File: src/rtl/text_line_ctrl.sv
// Shares one multiple_text line between two character writers (A, B), committing at frame start.
// Optional blinking of the committed line is enabled with `define TEXT_LINE_CTRL_BLINK_EN.
module text_line_ctrl #(
  parameter int MAX_LETTERS  = 16,
  parameter int CHAR_BITS    = 6,
  parameter int BLINK_FRAMES = 30
) (
  input  logic                             clk,
  input  logic                             reset,
  input  logic [10:0]                      hcount,
  input  logic [9:0]                       vcount,
  input  logic                             a_valid,
  input  logic [CHAR_BITS-1:0]             a_char,
  input  logic                             a_last,
  output logic                             a_ready,
  input  logic                             b_valid,
  input  logic [CHAR_BITS-1:0]             b_char,
  input  logic                             b_last,
  output logic                             b_ready,
  input  logic                             blink,
  output logic [MAX_LETTERS*CHAR_BITS-1:0] text,
  output logic                             busy,
  output logic                             owner,
  output logic                             commit,
  output logic                             overflow
);
  localparam int PTR_W  = $clog2(MAX_LETTERS + 1);
  localparam int IDX_W  = $clog2(MAX_LETTERS);
  localparam int TEXT_W = MAX_LETTERS * CHAR_BITS;

  typedef enum logic [1:0] {IDLE, WRITE, PENDING} state_t;

  state_t               state;
  state_t               state_next;
  logic [CHAR_BITS-1:0] shadow [MAX_LETTERS];
  logic [TEXT_W-1:0]    shadow_flat;
  logic [TEXT_W-1:0]    committed;
  logic [PTR_W-1:0]     wr_ptr;
  logic                 rr;
  logic                 frame_start;
  logic                 grant;
  logic                 grant_b;
  logic                 accept;
  logic                 in_valid;
  logic                 in_last;
  logic [CHAR_BITS-1:0] in_char;

  assign frame_start = (hcount == '0) && (vcount == '0);
  assign busy        = (state != IDLE);
  assign a_ready     = (state == WRITE) && !owner;
  assign b_ready     = (state == WRITE) && owner;

  assign in_valid = owner ? b_valid : a_valid;
  assign in_char  = owner ? b_char  : a_char;
  assign in_last  = owner ? b_last  : a_last;
  assign accept   = (state == WRITE) && in_valid;
  assign grant    = (state == IDLE) && (a_valid || b_valid);
  // rr breaks ties only; a lone requester always wins.
  assign grant_b  = (a_valid && b_valid) ? rr : b_valid;

  always_ff @(posedge clk) begin
    if (reset) state <= IDLE;
    else       state <= state_next;
  end

  always_comb begin
    state_next = state;
    case (state)
      IDLE:    if (a_valid || b_valid)    state_next = WRITE;
      WRITE:   if (accept && in_last)     state_next = PENDING;
      PENDING: if (frame_start)           state_next = IDLE;
      default:                            state_next = IDLE;
    endcase
  end

  always_comb begin
    shadow_flat = '0;
    for (int i = 0; i < MAX_LETTERS; i++) shadow_flat[i*CHAR_BITS +: CHAR_BITS] = shadow[i];
  end

  always_ff @(posedge clk) begin
    if (reset) begin
      owner     <= 1'b0;
      rr        <= 1'b0;
      wr_ptr    <= '0;
      overflow  <= 1'b0;
      committed <= '0;
      commit    <= 1'b0;
      for (int i = 0; i < MAX_LETTERS; i++) shadow[i] <= '0;
    end else begin
      commit <= 1'b0;
      if (grant) begin
        owner    <= grant_b;
        wr_ptr   <= '0;
        overflow <= 1'b0;
        for (int i = 0; i < MAX_LETTERS; i++) shadow[i] <= '0;
      end else if (accept) begin
        // Characters beyond the line width are dropped but flagged.
        if (wr_ptr < PTR_W'(MAX_LETTERS)) begin
          shadow[wr_ptr[IDX_W-1:0]] <= in_char;
          wr_ptr                    <= wr_ptr + PTR_W'(1);
        end else begin
          overflow <= 1'b1;
        end
      end
      if ((state == PENDING) && frame_start) begin
        committed <= shadow_flat;
        commit    <= 1'b1;
        rr        <= ~owner;
      end
    end
  end

`ifdef TEXT_LINE_CTRL_BLINK_EN
  localparam int CNT_W = $clog2(BLINK_FRAMES + 1);

  logic [CNT_W-1:0] frame_cnt;
  logic             phase;

  // Phase is held at 0 whenever blink is low, so gating on phase alone keeps text registered.
  always_ff @(posedge clk) begin
    if (reset || !blink) begin
      frame_cnt <= '0;
      phase     <= 1'b0;
    end else if (frame_start) begin
      if (frame_cnt == CNT_W'(BLINK_FRAMES - 1)) begin
        frame_cnt <= '0;
        phase     <= ~phase;
      end else begin
        frame_cnt <= frame_cnt + CNT_W'(1);
      end
    end
  end

  assign text = phase ? '0 : committed;
`else
  localparam int blink_frames_unused = BLINK_FRAMES;
  logic blink_unused;

  assign blink_unused = blink;
  assign text         = committed;
`endif

endmodule

File: config.mk
export PLATFORM = asap7
export DESIGN_NAME = text_line_ctrl
export DESIGN_NICKNAME = d
export VERILOG_FILES = /design/src/rtl/text_line_ctrl.sv
export SDC_FILE = /design/constraint.sdc
export NUM_CORES = 1
export LEC_CHECK = 0
export BUFFER_PORTS_ARGS = -buffer_cell BUFx2_ASAP7_75t_R
export CAP_MARGIN = 20
export CORE_ASPECT_RATIO = 1.4
export CORE_MARGIN = 1.2
export CORE_UTILIZATION = 40
export CORNER = WC
export DETAILED_ROUTE_END_ITERATION = 8
export PLACE_DENSITY = 0.7
export SLEW_MARGIN = 20
export SYNTH_ARGS = -nofsm -noshare
export SYNTH_HDL_FRONTEND = slang
export SYNTH_SLANG_ARGS = --single-unit
File: constraint.sdc
# times in ps, capacitances in fF
create_clock -name clk -period 620 [get_ports clk]
set_input_delay 155 -clock clk [delete_from_list [all_inputs] [get_ports clk]]
set_output_delay 155 -clock clk [all_outputs]
set_load 3 [all_outputs]
# Word level (Yosys, flattened, before mapping)
# Memories as Yosys holds them, arrays and structs flattened. A register that Yosys moved wholly into a read port is not among the register bits.
# Cells that the tools add are included.
# Widths: inputs -> output; s select.
dict set report op_classes {
  n_addsub 1
  order_cmp 1
  eq_ne 5
  n_mux 38
  bitwise 18
  n_reduce_logical 19
}
# operator n
set ops {}
lappend ops {{$mux 6} 18}
lappend ops {{$or 1x1->1} 16}
lappend ops {{$mux 1} 15}
lappend ops {{$logic_not 11->1} 1}
lappend ops {{$logic_not 10->1} 1}
lappend ops {{$logic_and 1x1->1} 8}
lappend ops {{$mux 2} 3}
lappend ops {{$pmux 2 s3} 1}
lappend ops {{$reduce_or 6->1} 1}
lappend ops {{$add 5x1->5 const B} 1}
lappend ops {{$lt 5x5->1 const B} 1}
lappend ops {{$mux 4} 1}
lappend ops {{$ne 2x1->1 const B} 2}
lappend ops {{$reduce_and 2->1} 2}
lappend ops {{$reduce_and 3->1} 1}
lappend ops {{$eq 2x1->1 const B} 1}
lappend ops {{$eq 2x2->1 const B} 1}
lappend ops {{$logic_not 2->1} 1}
lappend ops {{$ne 2x2->1 const B} 1}
lappend ops {{$not 1->1} 2}
lappend ops {{$reduce_bool 2->1} 1}
lappend ops {{$reduce_or 2->1} 1}
lappend ops {{$logic_not 1->1} 1}
lappend ops {{$logic_or 1x1->1} 1}
dict set report word_totals {
  ff_bits 11
  ramBits 96
  input_bits 40
  word_cells 89
  memories 1
}
# memory depth word_bits rd rd_ports_with_merged_regs write_ports line
set mem_list {}
lappend mem_list {shadow 16 6 16 16 16 35} ;# logic [CHAR_BITS-1:0] shadow [MAX_LETTERS];

# Logic depth before layout (Yosys ltp)
# Gate-level depths: netlist of run 1.
dict set report depth {
  depth_word 8
  depth_mapped 9
  depth_no_buf 5
}

# Least setup slack after synthesis of run 1
# OpenSTA, ideal clock, no wires.
dict set report synth_path {
  kind {input-to-reg}
  start {input port hcount[2]}
  end {register committed[61] (netlist: text[61]) (read register of shadow)}
  arrival_time_ps 520.9
  required_ps 593.2
  path_slack_ps 72.3
  path_stages 9
  path_buffers 4
  cell_sequence {OR4x1 OR4x1 OR4x1 BUFx6f BUFx12f BUFx12f NAND2x1 OA211x2 BUFx6f}
}
dict set report synth_via {
  elab_chain_cells 3
}
# item line
set synth_lines {}
lappend synth_lines {{from (decl)} 10} ;# input logic [10:0] hcount,
lappend synth_lines {{$logic_not 11->1} 48} ;# assign frame_start = (hcount == '0) && (vcount == '0);
lappend synth_lines {{$logic_and 1x1->1} 48}
lappend synth_lines {{$logic_and 1x1->1} 106} ;# if ((state == PENDING) && frame_start) begin
lappend synth_lines {{to (decl)} 37} ;# logic [TEXT_W-1:0] committed;
# Every way passes these cells.
# A chain may end at the register's enable or synchronous reset.

# Worst setup path in the final report of run 1
dict set report layout_path {
  start {register owner}
  end {output port b_ready}
}
dict set report layout_via {
  elab_chain_cells 1
}
# item line
set layout_lines {}
lappend layout_lines {{from (decl)} 23} ;# output logic owner,
lappend layout_lines {{from (signal assigned)} 93} ;# owner <= grant_b;
lappend layout_lines {{$logic_and 1x1->1} 51} ;# assign b_ready = (state == WRITE) && owner;
lappend layout_lines {{to (decl)} 19} ;# output logic b_ready,
# Every way passes these cells.

==> results.cfg, run 1 <==
[status]
status = finished, final reports clean

[die]
dieArea_um2 = 433
rows = 79
fp.dieH_um = 24.1
die_w_um = 17.9
coreArea_um2 = 329
io_pins = 142
initial_core_util_pct = 41.0

[hold_path]
hp-start = wr_ptr[4]
hold_class = flop to flop

[route]
final_antenna_net_count = 0
firstDrtPassIters = 3
wl_m2_um = 994
routed_wirelength_mm = 2.60
dr_wl_m3_mm = 1.33
routed_via_density = 6.60
wl_m4_um = 186
wl_per_cell_um = 2.07
drc_errors = 0
num_vias = 8313
drt_iter0_drc = 180

[setup_path]
cp_data_required_time_ps = 465
cpPeakStageDelay_ps = 119
path_cells = INVx1, BUFx2, AND3x1, BUFx2
r2r-start = state[1]
crit_slowest_cell = DFFHQNx1
cp-end-kind = output pin
crit_type = flop to output pin
arrival_ps = 404
crit_path_start = owner
worstPathMaxFanout = 11
start_kind = flop
crit_top_cell = BUFx2

[clock_network]
numCtsBuffers = 12
cts_max_path_buffers = 3
cts_resized = 0
insertion_delay_ps = 113
holdBufCountCts = 0
htree_num_levels = 1
cts_setup_buffers = 0
cts_sinks = 203
clock-root-buffer = BUFx8
cts_tree = done
clk_pin_slew_ps = 23

[grt]
grt_use_total_pct = 7.01
gr-total-overflow = 0
grt_pass1_vias = 7675
grt_pass1_wl_mm = 3.99
grt_max_degree = 72

[timing]
hold_violations = 0
skew_ps = 9.11
fmax_mhz = 1790
fin_crit_ps = 559
relSlewSlack_pct = 26.3
finalCritPeriodShare_pct = 90.2
maxSlewViolCount = 0
setup_tns_ps = 0
worst_pin_slew_ps = 236
finalSetupViolCount = 0
rsz0062_at_grt = false
worst_slack_ps = 60.7

[finish]
register_area_um2 = 59.2
n_fill_cell = 1647
nNetsFinal = 1135
diodes = 0
area_growth_syn_to_layout_pct = 3.12
multi_input_area_um2 = 48.0
layout-drive-gt1-share_pct = 31.3

[synth]
syn_nets = 1114
ys_seq_area_share_pct = 43.8
syn_inst = 1074
syn_area_um2 = 135
synth_warnings = 1
yosysUniqueCellTypes = 20
synth_seq_cells = 203
synth_area_per_cell_um2 = 0.126

[power_and_ir_drop]
total_leakage_power_nw = 2010
power_density_nw_per_um2 = 4160
ir_drop_mv = 2.48

[flow_run]
cap_viol_max_count = 0

[placement]
place.gp.congestion = 0.533
portBuffers = 140
dp_hpwl_mm = 1.83
preCtsSetupSlack_ps = 30.7
critical path: cells and delay by family, from the launching register on:
family                 cells  cell delay, ps
buffers and inverters      3             127
flip-flops                 1             119
AND/OR/NAND/NOR            1              46
registers in the layout, indices dropped and copies added (netlist names):
register / count
text: 96
rr: 1
commit: 1
shadow: 96
state: 2
overflow: 1
owner: 1
wr_ptr: 5
cells by family after synthesis:
group                  after synthesis  synth area share [%]
buffers and inverters              365                  20.7
AND/OR/NAND/NOR                    296                  19.5
AO/OA/AOI/OAI                      210                  16.1
flip-flops                         203                  43.8
area by class of cell:
type	instances	share of cell area (%)
flip-flops and latches	203	42.5
multi-input cells	506	34.4
repair buffers	168	9.59
inverters	204	6.43
clock buffers	18	3.62
well taps	158	3.31
clock inverters	2	0.126
stage by stage:
| step | std cells | power, mW | area (um^2) | util [%] | hold slack [ps] |
|---|---|---|---|---|---|
| after floorplan | 1074 | 0.343 | 135 | - | 80.4 |
| after global placement | 1237 | 0.351 | 134 | 40.5 | 83.5 |
| after detailed placement | 1237 | 0.351 | 134 | 40.5 | 84.6 |
| after CTS | 1257 | 0.582 | 139 | 42.1 | 84.8 |
| after global routing | 1259 | 0.592 | 139 | 42.3 | 84.4 |
| final | 1259 | 0.580 | 139 | 42.3 | 85.7 |
power by group:
part | total [mW] | switching (mW) | internal, mW
logic | 0.0324 | 0.0208 | 0.0102
registers | 0.308 | 0.00112 | 0.307
clock network | 0.239 | 0.103 | 0.136
total | 0.580 | 0.125 | 0.453
final timing paths:
check	endpoint	depth (start not counted)	slack, ps
min	wr_ptr[4]	1	86
max reg2reg	shadow[15][5]	5	127
max	b_ready	4	61
min reg2reg	wr_ptr[4]	1	86
cell usage in the layout, fill, tap and decap left out:
master | netlist | layout
OR2x2 | 4 | 4
BUFx10 | 0 | 1
BUFx5 | 0 | 1
BUFx8 | 0 | 3
AO33x2 | 6 | 6
AND2x2 | 45 | 45
DFFHQNx1 | 203 | 203
OR4x1 | 18 | 18
BUFx2 | 51 | 154
BUFx4f | 0 | 2
INVx3 | 0 | 2
OR3x1 | 7 | 7
OA211x2 | 98 | 98
AOI21x1 | 2 | 2
NOR2x1 | 2 | 2
INVx1 | 204 | 203
OA21x2 | 3 | 3
AND3x1 | 103 | 103
BUFx3 | 37 | 2
NAND2x1 | 110 | 110
BUFx16f | 0 | 10
BUFx12f | 12 | 2
INVx5 | 0 | 1
OR5x1 | 1 | 1
AND4x1 | 6 | 6
AO21x1 | 101 | 101
BUFx6f | 61 | 9
BUFx24 | 0 | 2
cells in the mapped netlist:
| library cell | n | area share (%) |
|---|---|---|
| AND2x2 | 45 | 2.9 |
| AND3x1 | 103 | 6.7 |
| AND4x1 | 6 | 0.45 |
| AO21x1 | 101 | 6.5 |
| AO33x2 | 6 | 0.65 |
| AOI21x1 | 2 | 0.17 |
| BUFx12f | 12 | 2.3 |
| BUFx2 | 51 | 2.8 |
| BUFx3 | 37 | 2.4 |
| BUFx6f | 61 | 6.6 |
| DFFHQNx1 | 203 | 44 |
| INVx1 | 204 | 6.6 |
| NAND2x1 | 110 | 7.1 |
| NOR2x1 | 2 | 0.13 |
| OA211x2 | 98 | 8.5 |
| OA21x2 | 3 | 0.23 |
| OR2x2 | 4 | 0.26 |
| OR3x1 | 7 | 0.45 |
| OR4x1 | 18 | 1.4 |
| OR5x1 | 1 | 0.086 |
per-layer routing:
| layer | up-vias | share of wire [%] | track usage, % |
|---|---|---|---|
| M6 | 0 | 0 | 0 |
| M3 | 410 | 51 | 15.2 |
| M2 | 4431 | 38 | 15.2 |
| M5 | 0 | 3.5 | 1.83 |
| M4 | 82 | 7.1 | 1.71 |
| M7 | - | 0 | 0 |
| M1 | 3390 | - | - |
Note: power is estimated with default switching activity, not from simulation.
==> inputs of run 2 (changes only) <==
--- a/config.mk
+++ b/config.mk
@@ -5,6 +5,7 @@
 export SDC_FILE = /design/constraint.sdc
 export NUM_CORES = 1
 export LEC_CHECK = 0
+export ABC_AREA = 1
 export BUFFER_PORTS_ARGS = -buffer_cell BUFx2_ASAP7_75t_R
 export CAP_MARGIN = 20
 export CORE_ASPECT_RATIO = 1.4
@@ -12,8 +13,9 @@
 export CORE_UTILIZATION = 40
 export CORNER = WC
 export DETAILED_ROUTE_END_ITERATION = 8
-export PLACE_DENSITY = 0.7
+export PLACE_DENSITY = 0.69
 export SLEW_MARGIN = 20
 export SYNTH_ARGS = -nofsm -noshare
 export SYNTH_HDL_FRONTEND = slang
 export SYNTH_SLANG_ARGS = --single-unit
+export TNS_END_PERCENT = 20
==> run 2 against run 1 <==
- clock-buffer cell count grew 2
- synthesized cell count up 3.0%
- maximum frequency fell by 5.1%
- first-iteration DRC count shrank 1.1%
- cell area grew 21%
- total power up 2.2%
- combinational power rose by 61%
- non-clock buffer count increased by 1
- die area grew 11%
- clock skew up 1.3 ps
- critical path type unchanged
- critical endpoint unchanged
- largest cell class is now multi-input combinational cells
==> results.cfg, run 2 <==
[timing]
maxSlewViolCount = 0
finalSetupViolCount = 0
rsz0062_at_grt = false
relSlewSlack_pct = 25.8
hold_violations = 0
finalCritPeriodShare_pct = 95.0
skew_ps = 10.5
fmax_mhz = 1700
worst_pin_slew_ps = 237
setup_tns_ps = 0
fin_crit_ps = 589

[synth]
synth.area.top_cells = DFFHQNx1 (39%), NAND3x1 (21%), OAI21x1 (16%)
ys.flop_type = DFFHQNx1
yosys.area.top_type = DFFHQNx1
synth_top_area_share_pct = 38.9
syn_inst = 1106
ys_seq_area_share_pct = 38.9
synth_warnings = 1
yosys-top-cells-count = INVx1 (227), OAI21x1 (209), DFFHQNx1 (203), NAND3x1 (195), AOI21x1 (101)
ys_async_sr_fraction_pct = 0
synth_area_per_cell_um2 = 0.138
yosysUniqueCellTypes = 24
synth_seq_cells = 203
syn_nets = 1146
yosysMostFrequentCell = INVx1
syn_area_um2 = 152

[die]
coreArea_um2 = 372
initial_core_util_pct = 40.9
die_w_um = 18.9
fp.dieH_um = 25.5
dieArea_um2 = 481
rows = 84
io_pins = 142

[clock_network]
cts_resized = 0
clk_pin_slew_ps = 25
cts_max_path_buffers = 3
clock-root-buffer = BUFx8
insertion_delay_ps = 113
htree_num_levels = 1
holdBufCountCts = 0
cts_sinks = 203
cts_tree = done
cts_setup_buffers = 0
numCtsBuffers = 13

[setup_path]
cp-end-kind = output pin
arrival_ps = 434
cp_top_family = buffers and inverters
crit_slowest_cell = DFFHQNx1
start_kind = flop
worstPathMaxFanout = 9
critPathBufInv = 2
cp_data_required_time_ps = 465
crit_type = flop to output pin
cpPeakStageDelay_ps = 125
path_cells = INVx1, AND3x1, BUFx2

[route]
routed_wirelength_mm = 2.90
firstDrtPassIters = 6
routed_via_density = 6.64
wl_per_cell_um = 2.10
drc_errors = 0
drt_iter0_drc = 178
num_vias = 9192
final_antenna_net_count = 0

[finish]
stdcell_count = 1385
register_area_um2 = 59.2
final_cell_mix = INVx1 (227), OAI21x1 (209), DFFHQNx1 (203)
area_growth_syn_to_layout_pct = 11.0
final_cell_area_um2 = 169
nNetsFinal = 1251
layout-drive-gt1-share_pct = 18.2
final_core_util_pct = 45.3
final_common_cell = INVx1
multi_input_area_um2 = 76.0
n_fill_cell = 1849
diodes = 0

[status]
status = finished, final reports clean

[grt]
grt_max_degree = 53
grt_pass1_wl_mm = 4.59
gr-total-overflow = 0
grt_pass1_vias = 8701
grt_use_total_pct = 7.26

[placement]
dp_cells = 1364
place.gp.congestion = 0.529
dp_hpwl_mm = 2.14
portBuffers = 140
placed_area_um2 = 164

[power_and_ir_drop]
total_leakage_power_nw = 1990
ir_drop_mv = 2.99
power_density_nw_per_um2 = 3510

[hold_path]
hold_class = input pin to flop

[flow_run]
cap_viol_max_count = 0
## run 2: cell types whose count changed after synthesis, sizes merged, moves of 18 or more
| cell | previous run | this run |
|---|---|---|
| AND2 | 45 | 12 |
| AND3 | 103 | 6 |
| AO21 | 101 | 13 |
| AOI21 | 2 | 101 |
| BUF | 161 | 79 |
| INV | 204 | 231 |
| NAND2 | 110 | 20 |
| NAND3 | 0 | 195 |
| NOR2 | 2 | 30 |
| OA211 | 98 | 0 |
| OAI21 | 0 | 209 |
| OR4 | 18 | 0 |
## run 2: per-stage QoR
step | power, mW | hold slack [ps] | setup WS (ps)
after floorplan | 0.364 | 74.3 | 170
after global placement | 0.371 | 76.4 | 95.7
after detailed placement | 0.372 | 76.7 | 93.5
after CTS | 0.597 | 61.6 | 27.3
after global routing | 0.606 | 61.4 | 14.2
final | 0.593 | 65.5 | 30.7
## run 2: final cells by class
type / instances / area share [%]
inverters: 231 / 6.06
repair buffers: 169 / 7.90
multi-input cells: 593 / 45.0
well taps: 168 / 2.90
clock inverters: 1 / 0.190
flip-flops and latches: 203 / 35.1
clock buffers: 20 / 2.86
## run 2: worst paths after layout
kind                                   start            to  slack, ps  cells after the start
worst max-delay path                   owner       b_ready         31                      3
worst min-delay path                   reset       text[7]         66                      2
worst max register to register         owner  shadow[7][2]        134                      7
worst min register to register  shadow[3][4]  shadow[3][4]         76                      1
## run 2: power by group
group	switching, mW	leakage, nW	internal [mW]
Sequential	0.00107	509	0.307
Combinational	0.0400	1370	0.0109
Clock	0.105	104	0.126
## run 2: routing by layer
metal	GRT usage, %	wire [um]
M7	0	0
M5	1.75	107
M2	15.9	1130
M4	1.77	178
M6	0	0
M3	15.6	1490
## run 2: kinds of logic (layout without fill, tap and decap cells)
kind of cell	Yosys count	in the layout	synth area share, %
compound gates	327	327	24.9
simple gates	265	265	25.0
buf+inv	310	421	11.2
flops	203	203	38.9
xor+xnor	1	1	0.105
==> inputs of run 3 (changes only) <==
--- a/config.mk
+++ b/config.mk
@@ -13,7 +13,7 @@
 export CORE_UTILIZATION = 40
 export CORNER = WC
 export DETAILED_ROUTE_END_ITERATION = 8
-export PLACE_DENSITY = 0.69
+export PLACE_DENSITY = 0.66
 export SLEW_MARGIN = 20
 export SYNTH_ARGS = -nofsm -noshare
 export SYNTH_HDL_FRONTEND = slang
==> run 3 against run 2 <==
- worst setup slack gained 1.9 ps
- global-route usage about the same
- sequential cell count did not move
- die area is the same
- critical endpoint unchanged
- largest cell class unchanged
- largest power group unchanged
==> results.cfg, run 3 (synthesized netlist as in run 2, its figures left out) <==
[clock_network]
cts_max_path_buffers = 3
clock-root-buffer = BUFx8
insertion_delay_ps = 115
cts_tree = done
cts_setup_buffers = 0
cts_resized = 0
holdBufCountCts = 0
clk_pin_slew_ps = 23
htree_num_levels = 1
cts_sinks = 203
numCtsBuffers = 13

[finish]
final_cell_mix = INVx1 (227), OAI21x1 (209), DFFHQNx1 (203)
stdcell_count = 1377
n_fill_cell = 1867
diodes = 0
register_area_um2 = 59.2
multi_input_area_um2 = 76.0
final_common_cell = INVx1
nNetsFinal = 1245
layout-drive-gt1-share_pct = 17.7
final_core_util_pct = 45.0
area_growth_syn_to_layout_pct = 10.2
final_cell_area_um2 = 168

[setup_path]
arrival_ps = 432
worstPathMaxFanout = 13
crit_slowest_cell = DFFHQNx1
cp_data_required_time_ps = 465
cp-end-kind = output pin
cp_top_family = flip-flops
reg2regPathDepth = 7
crit_type = flop to output pin
path_cells = INVx1, AND3x1, BUFx2
cp.depth = 3
cpPeakStageDelay_ps = 139
start_kind = flop
critPathBufInv = 2

[grt]
grt_use_total_pct = 7.24
grt_max_degree = 52
grt_pass1_vias = 8811
gr-total-overflow = 0
grt_pass1_wl_mm = 4.60

[die]
dieArea_um2 = 481
fp.dieH_um = 25.5
coreArea_um2 = 372
rows = 84
die_w_um = 18.9
initial_core_util_pct = 40.9
io_pins = 142

[power_and_ir_drop]
ir_drop_mv = 3.13
power_density_nw_per_um2 = 3410
total_power_mw = 0.572
total_leakage_power_nw = 1970

[timing]
worst_slack_ps = 32.6
holdWs_ps = 70.9
fin_crit_ps = 587
worst_pin_slew_ps = 253
setup_tns_ps = 0
fmax_mhz = 1700
relSlewSlack_pct = 20.9
finalSetupViolCount = 0
skew_ps = 10.7
maxSlewViolCount = 0
rsz0062_at_grt = false
finalCritPeriodShare_pct = 94.7
hold_violations = 0

[hold_path]
hold_class = input pin to flop
whs_path_depth = 2

[route]
drt_iter0_drc = 199
final_antenna_net_count = 0
routed_via_density = 6.60
drc_errors = 0
num_vias = 9085
wl_per_cell_um = 2.07
firstDrtPassIters = 4
routed_wirelength_mm = 2.86

[flow_run]
cap_viol_max_count = 0

[status]
status = finished, final reports clean

[placement]
placed_area_um2 = 163
portBuffers = 140
dp_cells = 1358
place.gp.congestion = 0.548
dp_hpwl_mm = 2.09
preCtsSetupSlack_ps = 91.7
run 3: cell count changes in the layout (fill, tap and decap cells not counted), sizes merged:
cell,delta
BUF,-10
INV,+3
CKINVDC,-1
run 3: final timing paths:
kind	startpoint	end	slack (ps)
worst min-delay path	reset	text[94]	71
worst max register to register	owner	shadow[14][3]	118
worst min register to register	shadow[4][3]	shadow[4][3]	76
worst max-delay path	owner	b_ready	33
run 3: routing by layer:
layer,routed length [um],track usage (%),vias to the layer above
M1,-,-,3740
M2,1070,15.0,4919
M3,1490,16.1,325
M4,188,1.97,101
M5,104,1.80,0
M6,0,0,0
M7,0,0,-
run 3: area by class of cell:
class	count	area share [%]
repair buffers	163	7.73
well taps	168	2.92
clock inverters	3	0.200
flip-flops and latches	203	35.3
multi-input cells	593	45.3
inverters	231	6.11
clock buffers	16	2.38
run 3: where the power goes:
| part | total (mW) | leakage, nW | internal, mW | switching [mW] |
|---|---|---|---|---|
| clock | 0.211 | 90.4 | 0.107 | 0.105 |
| combinational | 0.0516 | 1370 | 0.0108 | 0.0394 |
| sequential | 0.309 | 509 | 0.307 | 0.00120 |
run 3: worst reg2reg max path: cells and delay by family, from the launching register on:
kind,cells,stage delay (ps)
and+or+nand+nor,4,206
DFF,1,139
AOI/OAI and AO/OA,3,128
